[src/rtl/dk_pkg.sv]
// dk_pkg: state encoding and default timing for the AGC downlink receiver.
// Rates assume a 51.2 MHz propagation clock and a 51.2 kHz bit rate.
package dk_pkg;

    typedef enum logic [2:0] {
        S_IDLE,
        S_START,
        S_BITS,
        S_END,
        S_WAIT
    } dk_state_e;

    localparam int DK_WORD_BITS      = 40;
    localparam int DK_BIT_DIV        = 1000;
    localparam int DK_PULSE_W        = 20;
    localparam int DK_SAMPLE_DLY     = 500;
    localparam int DK_WORD_PERIOD_50 = 1024000;
    localparam int DK_WORD_PERIOD_10 = 5120000;

endpackage

[src/rtl/dk_out_buf.sv]
// dk_out_buf: one-deep valid/ready word buffer with sticky overrun flag.
// Optional DKRX_WORDNUM_EN carries a 16-bit sequence number with each word.
module dk_out_buf
    import dk_pkg::*;
#(
    parameter int W = DK_WORD_BITS
) (
    input  logic         clk,
    input  logic         rst_n,
    input  logic         i_push,
    input  logic [W-1:0] i_data,
    input  logic         i_ready,
    input  logic         i_clr,
    output logic [W-1:0] o_data,
    output logic         o_valid,
    output logic         o_ovr
`ifdef DKRX_WORDNUM_EN
    ,
    input  logic [15:0]  i_num,
    output logic [15:0]  o_num
`endif
);

    logic [W-1:0] r_data;
    logic         r_valid;
    logic         r_ovr;
    logic         w_load;
    logic         w_drop;
    logic         w_take;

    // A push with ready high in the same cycle replaces the old word.
    assign w_take = r_valid & i_ready;
    assign w_load = i_push & (~r_valid | i_ready);
    assign w_drop = i_push & r_valid & ~i_ready;

    always_ff @(posedge clk or negedge rst_n) begin
        if (!rst_n) begin
            r_data  <= '0;
            r_valid <= 1'b0;
            r_ovr   <= 1'b0;
        end else begin
            if (w_load) begin
                r_data  <= i_data;
                r_valid <= 1'b1;
            end else if (w_take) begin
                r_valid <= 1'b0;
            end
            if (w_drop) begin
                r_ovr <= 1'b1;
            end else if (i_clr) begin
                r_ovr <= 1'b0;
            end
        end
    end

`ifdef DKRX_WORDNUM_EN
    logic [15:0] r_num;

    always_ff @(posedge clk or negedge rst_n) begin
        if (!rst_n) begin
            r_num <= '0;
        end else if (w_load) begin
            r_num <= i_num;
        end
    end

    assign o_num = r_num;
`endif

    assign o_data  = r_data;
    assign o_valid = r_valid;
    assign o_ovr   = r_ovr;

endmodule

[src/rtl/dk_downlink_rx.sv]
// dk_downlink_rx: AGC downlink strobe generator and 40-bit serial word receiver.
// Define DKRX_WORDNUM_EN to add the word_num sequence output.
module dk_downlink_rx
    import dk_pkg::*;
#(
    parameter int BIT_DIV     = DK_BIT_DIV,
    parameter int PULSE_W     = DK_PULSE_W,
    parameter int SAMPLE_DLY  = DK_SAMPLE_DLY,
    parameter int WORD_BITS   = DK_WORD_BITS,
    parameter int WORD_PERIOD = DK_WORD_PERIOD_50
) (
    input  logic                 clk,
    input  logic                 rst_n,
    input  logic                 enable,
    input  logic                 dkdata,
    output logic                 dkstrt,
    output logic                 dkbsnc,
    output logic                 dkend,
    output logic [WORD_BITS-1:0] word_data,
    output logic                 word_valid,
    input  logic                 word_ready,
    output logic                 overrun,
    input  logic                 ovr_clr
`ifdef DKRX_WORDNUM_EN
    ,
    output logic [15:0]          word_num
`endif
);

    localparam int CW = $clog2(BIT_DIV);
    localparam int BW = $clog2(WORD_BITS);
    localparam int PW = $clog2(WORD_PERIOD);

    localparam logic [CW-1:0] C_PLAST = CW'(PULSE_W - 1);
    localparam logic [CW-1:0] C_PW    = CW'(PULSE_W);
    localparam logic [CW-1:0] C_SLAST = CW'(BIT_DIV - 1);
    localparam logic [CW-1:0] C_SAMP  = CW'(PULSE_W + SAMPLE_DLY);
    localparam logic [BW-1:0] C_BLAST = BW'(WORD_BITS - 1);
    localparam logic [PW-1:0] C_PLIM  = PW'(WORD_PERIOD - 1);

    dk_state_e            r_state;
    dk_state_e            w_nstate;
    logic [CW-1:0]        r_cnt;
    logic [CW-1:0]        w_ncnt;
    logic [BW-1:0]        r_bit;
    logic [BW-1:0]        w_nbit;
    logic [PW-1:0]        r_per;
    logic [PW-1:0]        w_nper;
    logic [WORD_BITS-1:0] r_shift;
    logic                 r_dkstrt;
    logic                 r_dkbsnc;
    logic                 r_dkend;
    logic                 r_push;
    logic                 w_push;

    always_comb begin
        w_nstate = r_state;
        w_ncnt   = r_cnt;
        w_nbit   = r_bit;
        w_push   = 1'b0;
        w_nper   = (r_per == C_PLIM) ? r_per : r_per + 1'b1;
        unique case (r_state)
            S_IDLE: begin
                if (enable) begin
                    w_nstate = S_START;
                    w_ncnt   = '0;
                end
            end
            S_START: begin
                if (r_cnt == C_PLAST) begin
                    w_nstate = S_BITS;
                    w_ncnt   = '0;
                    w_nbit   = '0;
                end else begin
                    w_ncnt = r_cnt + 1'b1;
                end
            end
            S_BITS: begin
                if (r_cnt == C_SLAST) begin
                    w_ncnt = '0;
                    if (r_bit == C_BLAST) begin
                        w_nstate = S_END;
                    end else begin
                        w_nbit = r_bit + 1'b1;
                    end
                end else begin
                    w_ncnt = r_cnt + 1'b1;
                end
            end
            S_END: begin
                if (r_cnt == C_PLAST) begin
                    w_nstate = S_WAIT;
                    w_ncnt   = '0;
                    w_push   = 1'b1;
                end else begin
                    w_ncnt = r_cnt + 1'b1;
                end
            end
            S_WAIT: begin
                if (r_per == C_PLIM) begin
                    w_nstate = enable ? S_START : S_IDLE;
                    w_ncnt   = '0;
                end
            end
            default: begin
                w_nstate = S_IDLE;
            end
        endcase
        // The period is measured from each dkstrt rise.
        if (w_nstate == S_START && r_state != S_START) begin
            w_nper = '0;
        end
    end

    always_ff @(posedge clk or negedge rst_n) begin
        if (!rst_n) begin
            r_state  <= S_IDLE;
            r_cnt    <= '0;
            r_bit    <= '0;
            r_per    <= '0;
            r_shift  <= '0;
            r_dkstrt <= 1'b0;
            r_dkbsnc <= 1'b0;
            r_dkend  <= 1'b0;
            r_push   <= 1'b0;
        end else begin
            r_state  <= w_nstate;
            r_cnt    <= w_ncnt;
            r_bit    <= w_nbit;
            r_per    <= w_nper;
            r_push   <= w_push;
            // Strobes come from next-state values so they are flop outputs
            // aligned exactly with the state they describe.
            r_dkstrt <= (w_nstate == S_START);
            r_dkbsnc <= (w_nstate == S_BITS) && (w_ncnt < C_PW);
            r_dkend  <= (w_nstate == S_END);
            if (r_state == S_BITS && r_cnt == C_SAMP) begin
                r_shift <= {r_shift[WORD_BITS-2:0], dkdata};
            end
        end
    end

`ifdef DKRX_WORDNUM_EN
    logic [15:0] r_wnum;

    always_ff @(posedge clk or negedge rst_n) begin
        if (!rst_n) begin
            r_wnum <= '0;
        end else if (r_push) begin
            r_wnum <= r_wnum + 16'd1;
        end
    end
`endif

    dk_out_buf #(
        .W(WORD_BITS)
    ) u_buf (
        .clk     (clk),
        .rst_n   (rst_n),
        .i_push  (r_push),
        .i_data  (r_shift),
        .i_ready (word_ready),
        .i_clr   (ovr_clr),
        .o_data  (word_data),
        .o_valid (word_valid),
        .o_ovr   (overrun)
`ifdef DKRX_WORDNUM_EN
        ,
        .i_num   (r_wnum),
        .o_num   (word_num)
`endif
    );

    assign dkstrt = r_dkstrt;
    assign dkbsnc = r_dkbsnc;
    assign dkend  = r_dkend;

endmodule

[config.mk]
export PLATFORM = asap7
export DESIGN_NAME = dk_downlink_rx
export DESIGN_NICKNAME = d
export VERILOG_FILES = /design/src/rtl/dk_pkg.sv /design/src/rtl/dk_out_buf.sv /design/src/rtl/dk_downlink_rx.sv
export SDC_FILE = /design/constraint.sdc
export NUM_CORES = 1
export LEC_CHECK = 0
export ABC_AREA = 0
export BUFFER_PORTS_ARGS = -buffer_cell BUFx2_ASAP7_75t_R
export CORE_ASPECT_RATIO = 1.5
export CORE_MARGIN = 1
export CORE_UTILIZATION = 39
export CORNER = TC
export CTS_BUF_LIST = BUFx16f_ASAP7_75t_R
export DETAILED_ROUTE_END_ITERATION = 16
export GPL_ROUTABILITY_DRIVEN = 0
export PLACE_DENSITY = 0.67
export SYNTH_ARGS = -nofsm -noshare
export SYNTH_HDL_FRONTEND = slang
export SYNTH_SLANG_ARGS = --single-unit
[constraint.sdc]
# times in ps, capacitances in fF
create_clock -name clk -period 376 [get_ports clk]
set_input_delay 18.8 -clock clk [delete_from_list [all_inputs] [get_ports clk]]
set_output_delay 18.8 -clock clk [all_outputs]
set_load 2 [all_outputs]
==> results of run 1 <==
==> power breakdown <==
group | total (W) | switching (W) | internal [W]
clock network | 0.000495 | 0.000178 | 0.000316
logic | 0.0000201 | 0.0000175 | 0.00000250
registers | 0.000224 | 0.0000000000000000000295 | 0.000224
==> cells in the final DEF (no fill, tap or decap), types with 2 or more instances in the layout <==
cell / synthesis / layout
INVx2: 0 / 7
TIEHIx1: 1 / 125
BUFx6f: 1 / 4
BUFx16f: 0 / 17
AND5x1: 4 / 4
XOR2x2: 5 / 5
OAI21x1: 19 / 19
AND3x1: 22 / 22
AOI21x1: 46 / 46
AO22x1: 4 / 4
INVx1: 68 / 72
AND4x1: 2 / 2
AND2x2: 52 / 52
OR5x1: 4 / 4
OR3x1: 13 / 11
AOI211x1: 2 / 2
BUFx2: 24 / 57
OR2x2: 11 / 11
NAND2x1: 60 / 60
AO21x1: 17 / 17
BUFx3: 1 / 37
OR3x2: 0 / 2
DFFASRHQNx1: 125 / 125
NOR2x1: 12 / 12
OA21x2: 50 / 50
OR4x1: 11 / 11
INVx3: 0 / 2
OA211x2: 4 / 4
==> timing repair <==
item	CTS	global route
resized for setup	1	1
endpoints found under the hold margin	58	0
hold buffers	8	0
setup endpoints to repair	16	4
setup buffers	1	2
pin swaps	1	0
==> worst min-delay path by stage <==
stage / start / to / cells after the start
5_1_grt: word_ready / u_buf.o_valid / 4
6_report: rst_n / u_buf.o_data[32] / 2
4_1_cts: rst_n / u_buf.o_data[32] / 2
2_1_floorplan: rst_n / dkbsnc / 0
3_5_place_dp: ovr_clr / u_buf.o_ovr / 2
3_3_place_gp: ovr_clr / u_buf.o_ovr / 2
==> logic make-up (layout without fill, tap and decap cells) <==
kind of cell / count (synthesis) / after routing / share of synthesized area, %
AND/OR/NAND/NOR: 192 / 192 / 19.96
AO/OA/AOI/OAI: 144 / 144 / 18.45
flip-flops: 125 / 125 / 54.70
buffers and inverters: 94 / 197 / 5.723
XOR/XNOR: 6 / 6 / 1.111
other: 1 / 125 / 0.05050
==> worst max-delay path: stages, from the launching register on <==
cell and delay [ps]:
DFFASRHQNx1 65, OR4x1 52, OR2x2 31, OR3x1 31, OR4x1 38, OA211x2 37
OR3x2 48, BUFx3 32, AND2x2 23
==> stage by stage <==
stage               TNS (ps)  power (W)  instance area (µm²)  setup WS (ps)
floorplan                  0  0.0002374                92.04         0.5991
global placement      -9.850  0.0002469                101.1         -3.429
detailed placement    -52.38  0.0002472                101.1         -9.544
CTS                        0  0.0007448                108.1          4.033
global route               0  0.0007606                108.2         0.1622
finish                     0  0.0007389                108.2          8.228
==> flip-flops by register name, summed over array words and instances, names as in the netlist <==
signal         count
u_buf.o_valid      1
u_buf.o_data      40
dkend              1
dkbsnc             1
r_push             1
r_shift           40
r_state            3
dkstrt             1
r_per             20
u_buf.o_ovr        1
r_bit              6
r_cnt             10
==> layer usage <==
layer	up-vias	wire length (µm)	GRT usage, %
M1	2149	-	-
M2	3164	517	13.62
M3	224	799	14.44
M4	44	108	2.323
M5	0	37	2.121
M6	0	0	0
M7	-	0	0
==> final cells by class <==
type	instances	area share [%]
Tap cell	134	3.610
Multi-Input combinational cell	342	31.65
Inverter	68	2.748
Timing Repair Buffer	98	7.368
Tie cell	125	5.051
Sequential cell	125	43.78
Clock buffer	17	5.038
Clock inverter	14	0.7543
==> flow_metrics.env, run 1 <==
export IMPL_maxSlewHeadroom_pct=45.47
export IMPL_critical_path_max_fanout=10
export IMPL_crit_path_end="r_per[13]"
export IMPL_register_area_um2=47.39
export IMPL_htree_levels=4
export IMPL_path_clk_slew_ps=10
export IMPL_whs_ps=2.503
export IMPL_numCtsBuffers=17
export IMPL_layout_min_cycle_time_ps=367.8
export IMPL_worstMarginPinSlew_ps=174.5
export IMPL_crit_start="r_per[7]"
export IMPL_io_buffers=50
export IMPL_synthDistinctLibCells=28
export IMPL_async_reset_ff_share_pct=100.0
export IMPL_fmaxAchievable_mhz=2719
export IMPL_critPathLaunchType="flop"
export IMPL_ant_nets=0
export IMPL_final_util_pct=49.47
export IMPL_routedWlPerCell_um=1.584
export IMPL_clockBufferDepth=2
export IMPL_timing_final_crit_share_pct=97.81
export IMPL_grtUsageTotal_pct=6.681
export IMPL_diodes=0
export IMPL_ys_ff_latch=125
export IMPL_arrival_ps=417
export IMPL_ys_seq_area_share_pct=54.70
export IMPL_synthTopCellsByArea="DFFASRHQNx1, AOI21x1, NAND2x1"
export IMPL_cts_tree="built"
export IMPL_wirelength_um=1462
export IMPL_peakVddDrop_mv=3.215
export IMPL_synth_area_leader_cell="DFFASRHQNx1"
export IMPL_drtIter0Drc=87
export IMPL_maxCapViolCount=0
export IMPL_synthesis_area_um2=86.62
export IMPL_via_count=5581
export IMPL_finalMaxSlewViolations=0
export IMPL_grt_max_degree=58
export IMPL_grt_pass1_vias=5344
export IMPL_rsz0062_at_grt="no"
export IMPL_criticalPathCategory="flop to flop"
export IMPL_grt_pass1_wl_um=2489
export IMPL_hp_class="primary input to asynchronous set/reset pin"
export IMPL_r2r_start="r_per[7]"
export IMPL_initial_core_util_pct=39.59
export IMPL_core_um2=218.8
export IMPL_hold_viol=0
export IMPL_multiInputGateArea_um2=34.26
export IMPL_clk_latency_ps=60
export IMPL_rr_worst_depth=8
export IMPL_setup_viol=0
export IMPL_cts_sinks=125
export IMPL_postSynthCellCount=562
export IMPL_fin_nets=783
export IMPL_drive_gt1_share_pct=31.94
export IMPL_synth_main_ff_cell="DFFASRHQNx1"
export IMPL_fin_cells=923
export IMPL_fill_cells=1078
export IMPL_die_w_um=14.17
export IMPL_p_leak_nw=94.77
export IMPL_yosysWarningCount=1
export IMPL_cts_root_buf="BUFx16f"
export IMPL_p_per_area_nw_per_um2=6827
export IMPL_synth_most_common_cell="DFFASRHQNx1"
export IMPL_synth_commonest_cells="DFFASRHQNx1, INVx1, NAND2x1"
export IMPL_first_pass_iters=2
export IMPL_endpoint_kind="flop"
export IMPL_die_area_um2=286.9
export IMPL_synthToLayoutAreaGrowth_pct=24.96
export IMPL_grt_ovfl_total=0
export IMPL_rows=67
export IMPL_regToRegSetupSlack_ps=8
export IMPL_syn_area_per_cell_um2=0.1541
export IMPL_io_pins=51
export IMPL_dp_cells=881
export IMPL_synth_top_area_share_pct=54.70
export IMPL_drc=0
export IMPL_cp_required_ps=426
export IMPL_viasPerCell=6.047
export IMPL_detailed_place_hpwl_um=1064
export IMPL_rr_endpoint="r_per[13]"
export IMPL_finClkSkew_ps=6.436
export IMPL_die_h_um=20.25
export IMPL_status="finished, final reports clean"
(Power assumes the default switching activity.)
==> run 2, diff against run 1 <==
BUFFER_PORTS_ARGS = -buffer_cell BUFx4_ASAP7_75t_R   (was -buffer_cell BUFx2_ASAP7_75t_R)
PLACE_DENSITY = 0.6   (was 0.67)
==> run 2 against run 1 <==
Effect of this change:
- cell count increased by 0.65%
- flip-flop and latch count did not move
- clock power increased by 2%
- combinational power hardly changed
- cell area rose by 2.1%
- clock skew down 0.95 ps
- clock-buffer cell count unchanged
- utilization is 1.1 points higher
==> flow_metrics.env, run 2 (synthesized netlist as in run 1, its figures left out) <==
export IMPL_grt_max_degree=80
export IMPL_post_cts_setup_buffer_count=0
export IMPL_p_per_area_nw_per_um2=6785
export IMPL_setup_viol=0
export IMPL_grt_pass1_wl_um=2531
export IMPL_hold_viol=0
export IMPL_io_pins=51
export IMPL_grtUsageTotal_pct=6.851
export IMPL_drc=0
export IMPL_clockBufferDepth=2
export IMPL_ant_nets=0
export IMPL_maxCapViolCount=0
export IMPL_rr_worst_depth=7
export IMPL_finalMaxSlewViolations=0
export IMPL_arrival_ps=405
export IMPL_layout_common_cells="DFFASRHQNx1, TIEHIx1, INVx1"
export IMPL_p_leak_nw=101.7
export IMPL_htree_levels=4
export IMPL_fin_nets=788
export IMPL_die_h_um=20.25
export IMPL_grt_pass1_vias=5522
export IMPL_cts_root_buf="BUFx16f"
export IMPL_rsz0062_at_grt="no"
export IMPL_final_util_pct=50.53
export IMPL_dp_cells=890
export IMPL_grt_ovfl_total=0
export IMPL_fmaxAchievable_mhz=2726
export IMPL_timing_final_crit_share_pct=97.55
export IMPL_detailed_place_hpwl_um=1115
export IMPL_cp_required_ps=414
export IMPL_critical_path_max_fanout=6
export IMPL_die_area_um2=286.9
export IMPL_layout_min_cycle_time_ps=366.8
export IMPL_rows=67
export IMPL_initial_core_util_pct=39.59
export IMPL_endpoint_kind="flop"
export IMPL_first_pass_iters=3
export IMPL_routedWlPerCell_um=1.621
export IMPL_drtIter0Drc=131
export IMPL_via_count=5548
export IMPL_die_w_um=14.17
export IMPL_cts_sinks=125
export IMPL_criticalPathCategory="flop to flop"
export IMPL_status="finished, final reports clean"
export IMPL_setup_tns_ps=0
export IMPL_worstMarginPinSlew_ps=202.4
export IMPL_drive_gt1_share_pct=32.70
export IMPL_clk_latency_ps=59
export IMPL_synthToLayoutAreaGrowth_pct=27.64
export IMPL_hp_class="primary input to asynchronous set/reset pin"
export IMPL_diodes=0
export IMPL_core_um2=218.8
export IMPL_wirelength_um=1506
export IMPL_peakVddDrop_mv=3.098
export IMPL_finClkSkew_ps=5.491
export IMPL_maxSlewHeadroom_pct=36.74
export IMPL_cts_tree="built"
export IMPL_path_clk_slew_ps=10
export IMPL_numCtsBuffers=17
export IMPL_io_buffers=50
export IMPL_fin_cells=929
export IMPL_viasPerCell=5.972
export IMPL_critPathLaunchType="flop"
[run 2: final timing paths]
| path | end | slack (ps) | from |
|---|---|---|---|
| worst max-delay path | dkbsnc | 9 | r_per[7] |
| worst min-delay path | u_buf.o_data[33] | 7 | rst_n |
| worst max register to register | dkbsnc | 9 | r_per[7] |
| worst min register to register | u_buf.o_valid | 60 | r_push |
| max in group asynchronous | r_shift[28] | 237 | rst_n |
| min in group clk | r_shift[0] | 8 | dkdata |
[run 2: metrics by stage]
step	setup slack, ps	area, µm²	hold WS [ps]	power, W
5_1_grt	2.656	110.6	6.531	0.0007723
6_report	9.194	110.6	6.788	0.0007501
2_1_floorplan	0.5991	92.04	-2.363	0.0002374
3_3_place_gp	16.73	103.5	37.99	0.0002473
3_5_place_dp	8.645	103.5	38.33	0.0002474
4_1_cts	1.080	110.5	2.026	0.0007583
[run 2: final cells by class]
class / instances / area [µm²]
Sequential cell: 125 / 47.39
Tie cell: 125 / 5.468
Clock buffer: 17 / 5.453
Clock inverter: 15 / 1.021
Timing Repair Buffer: 103 / 10.05
Tap cell: 134 / 3.907
Fill cell: 1143 / 108.3
Multi-Input combinational cell: 342 / 34.31
Inverter: 68 / 2.974
[run 2: per-layer routing]
metal  up-vias  wire, µm  GRT usage (%)
M1        2160         -              -
M2        3153       536          13.65
M3         194       832          15.11
M4          41       100          2.380
M5           0        37          2.121
M6           0         0              0
M7           -         0              0
[run 2: critical path, stage by stage, from the launching register on]
cell and delay (ps):
DFFASRHQNx1 62, OR4x1 51, OR3x1 50, OR4x1 58, NAND2x2 27, OA21x2 28
AND5x1 44, OA221x2 24
[run 2: report_power, final]
group,internal [W],switching [W],total [W]
Combinational,0.00000265,0.0000175,0.0000202
Sequential,0.000224,0.0000000000000000000286,0.000224
Clock,0.000320,0.000185,0.000506
Total,0.000547,0.000203,0.000750
[run 2: repair_timing]
action	CTS	global route
hold endpoints to repair	34	0
hold buffers	7	0
setup endpoints to repair	0	2
resized for setup	0	2
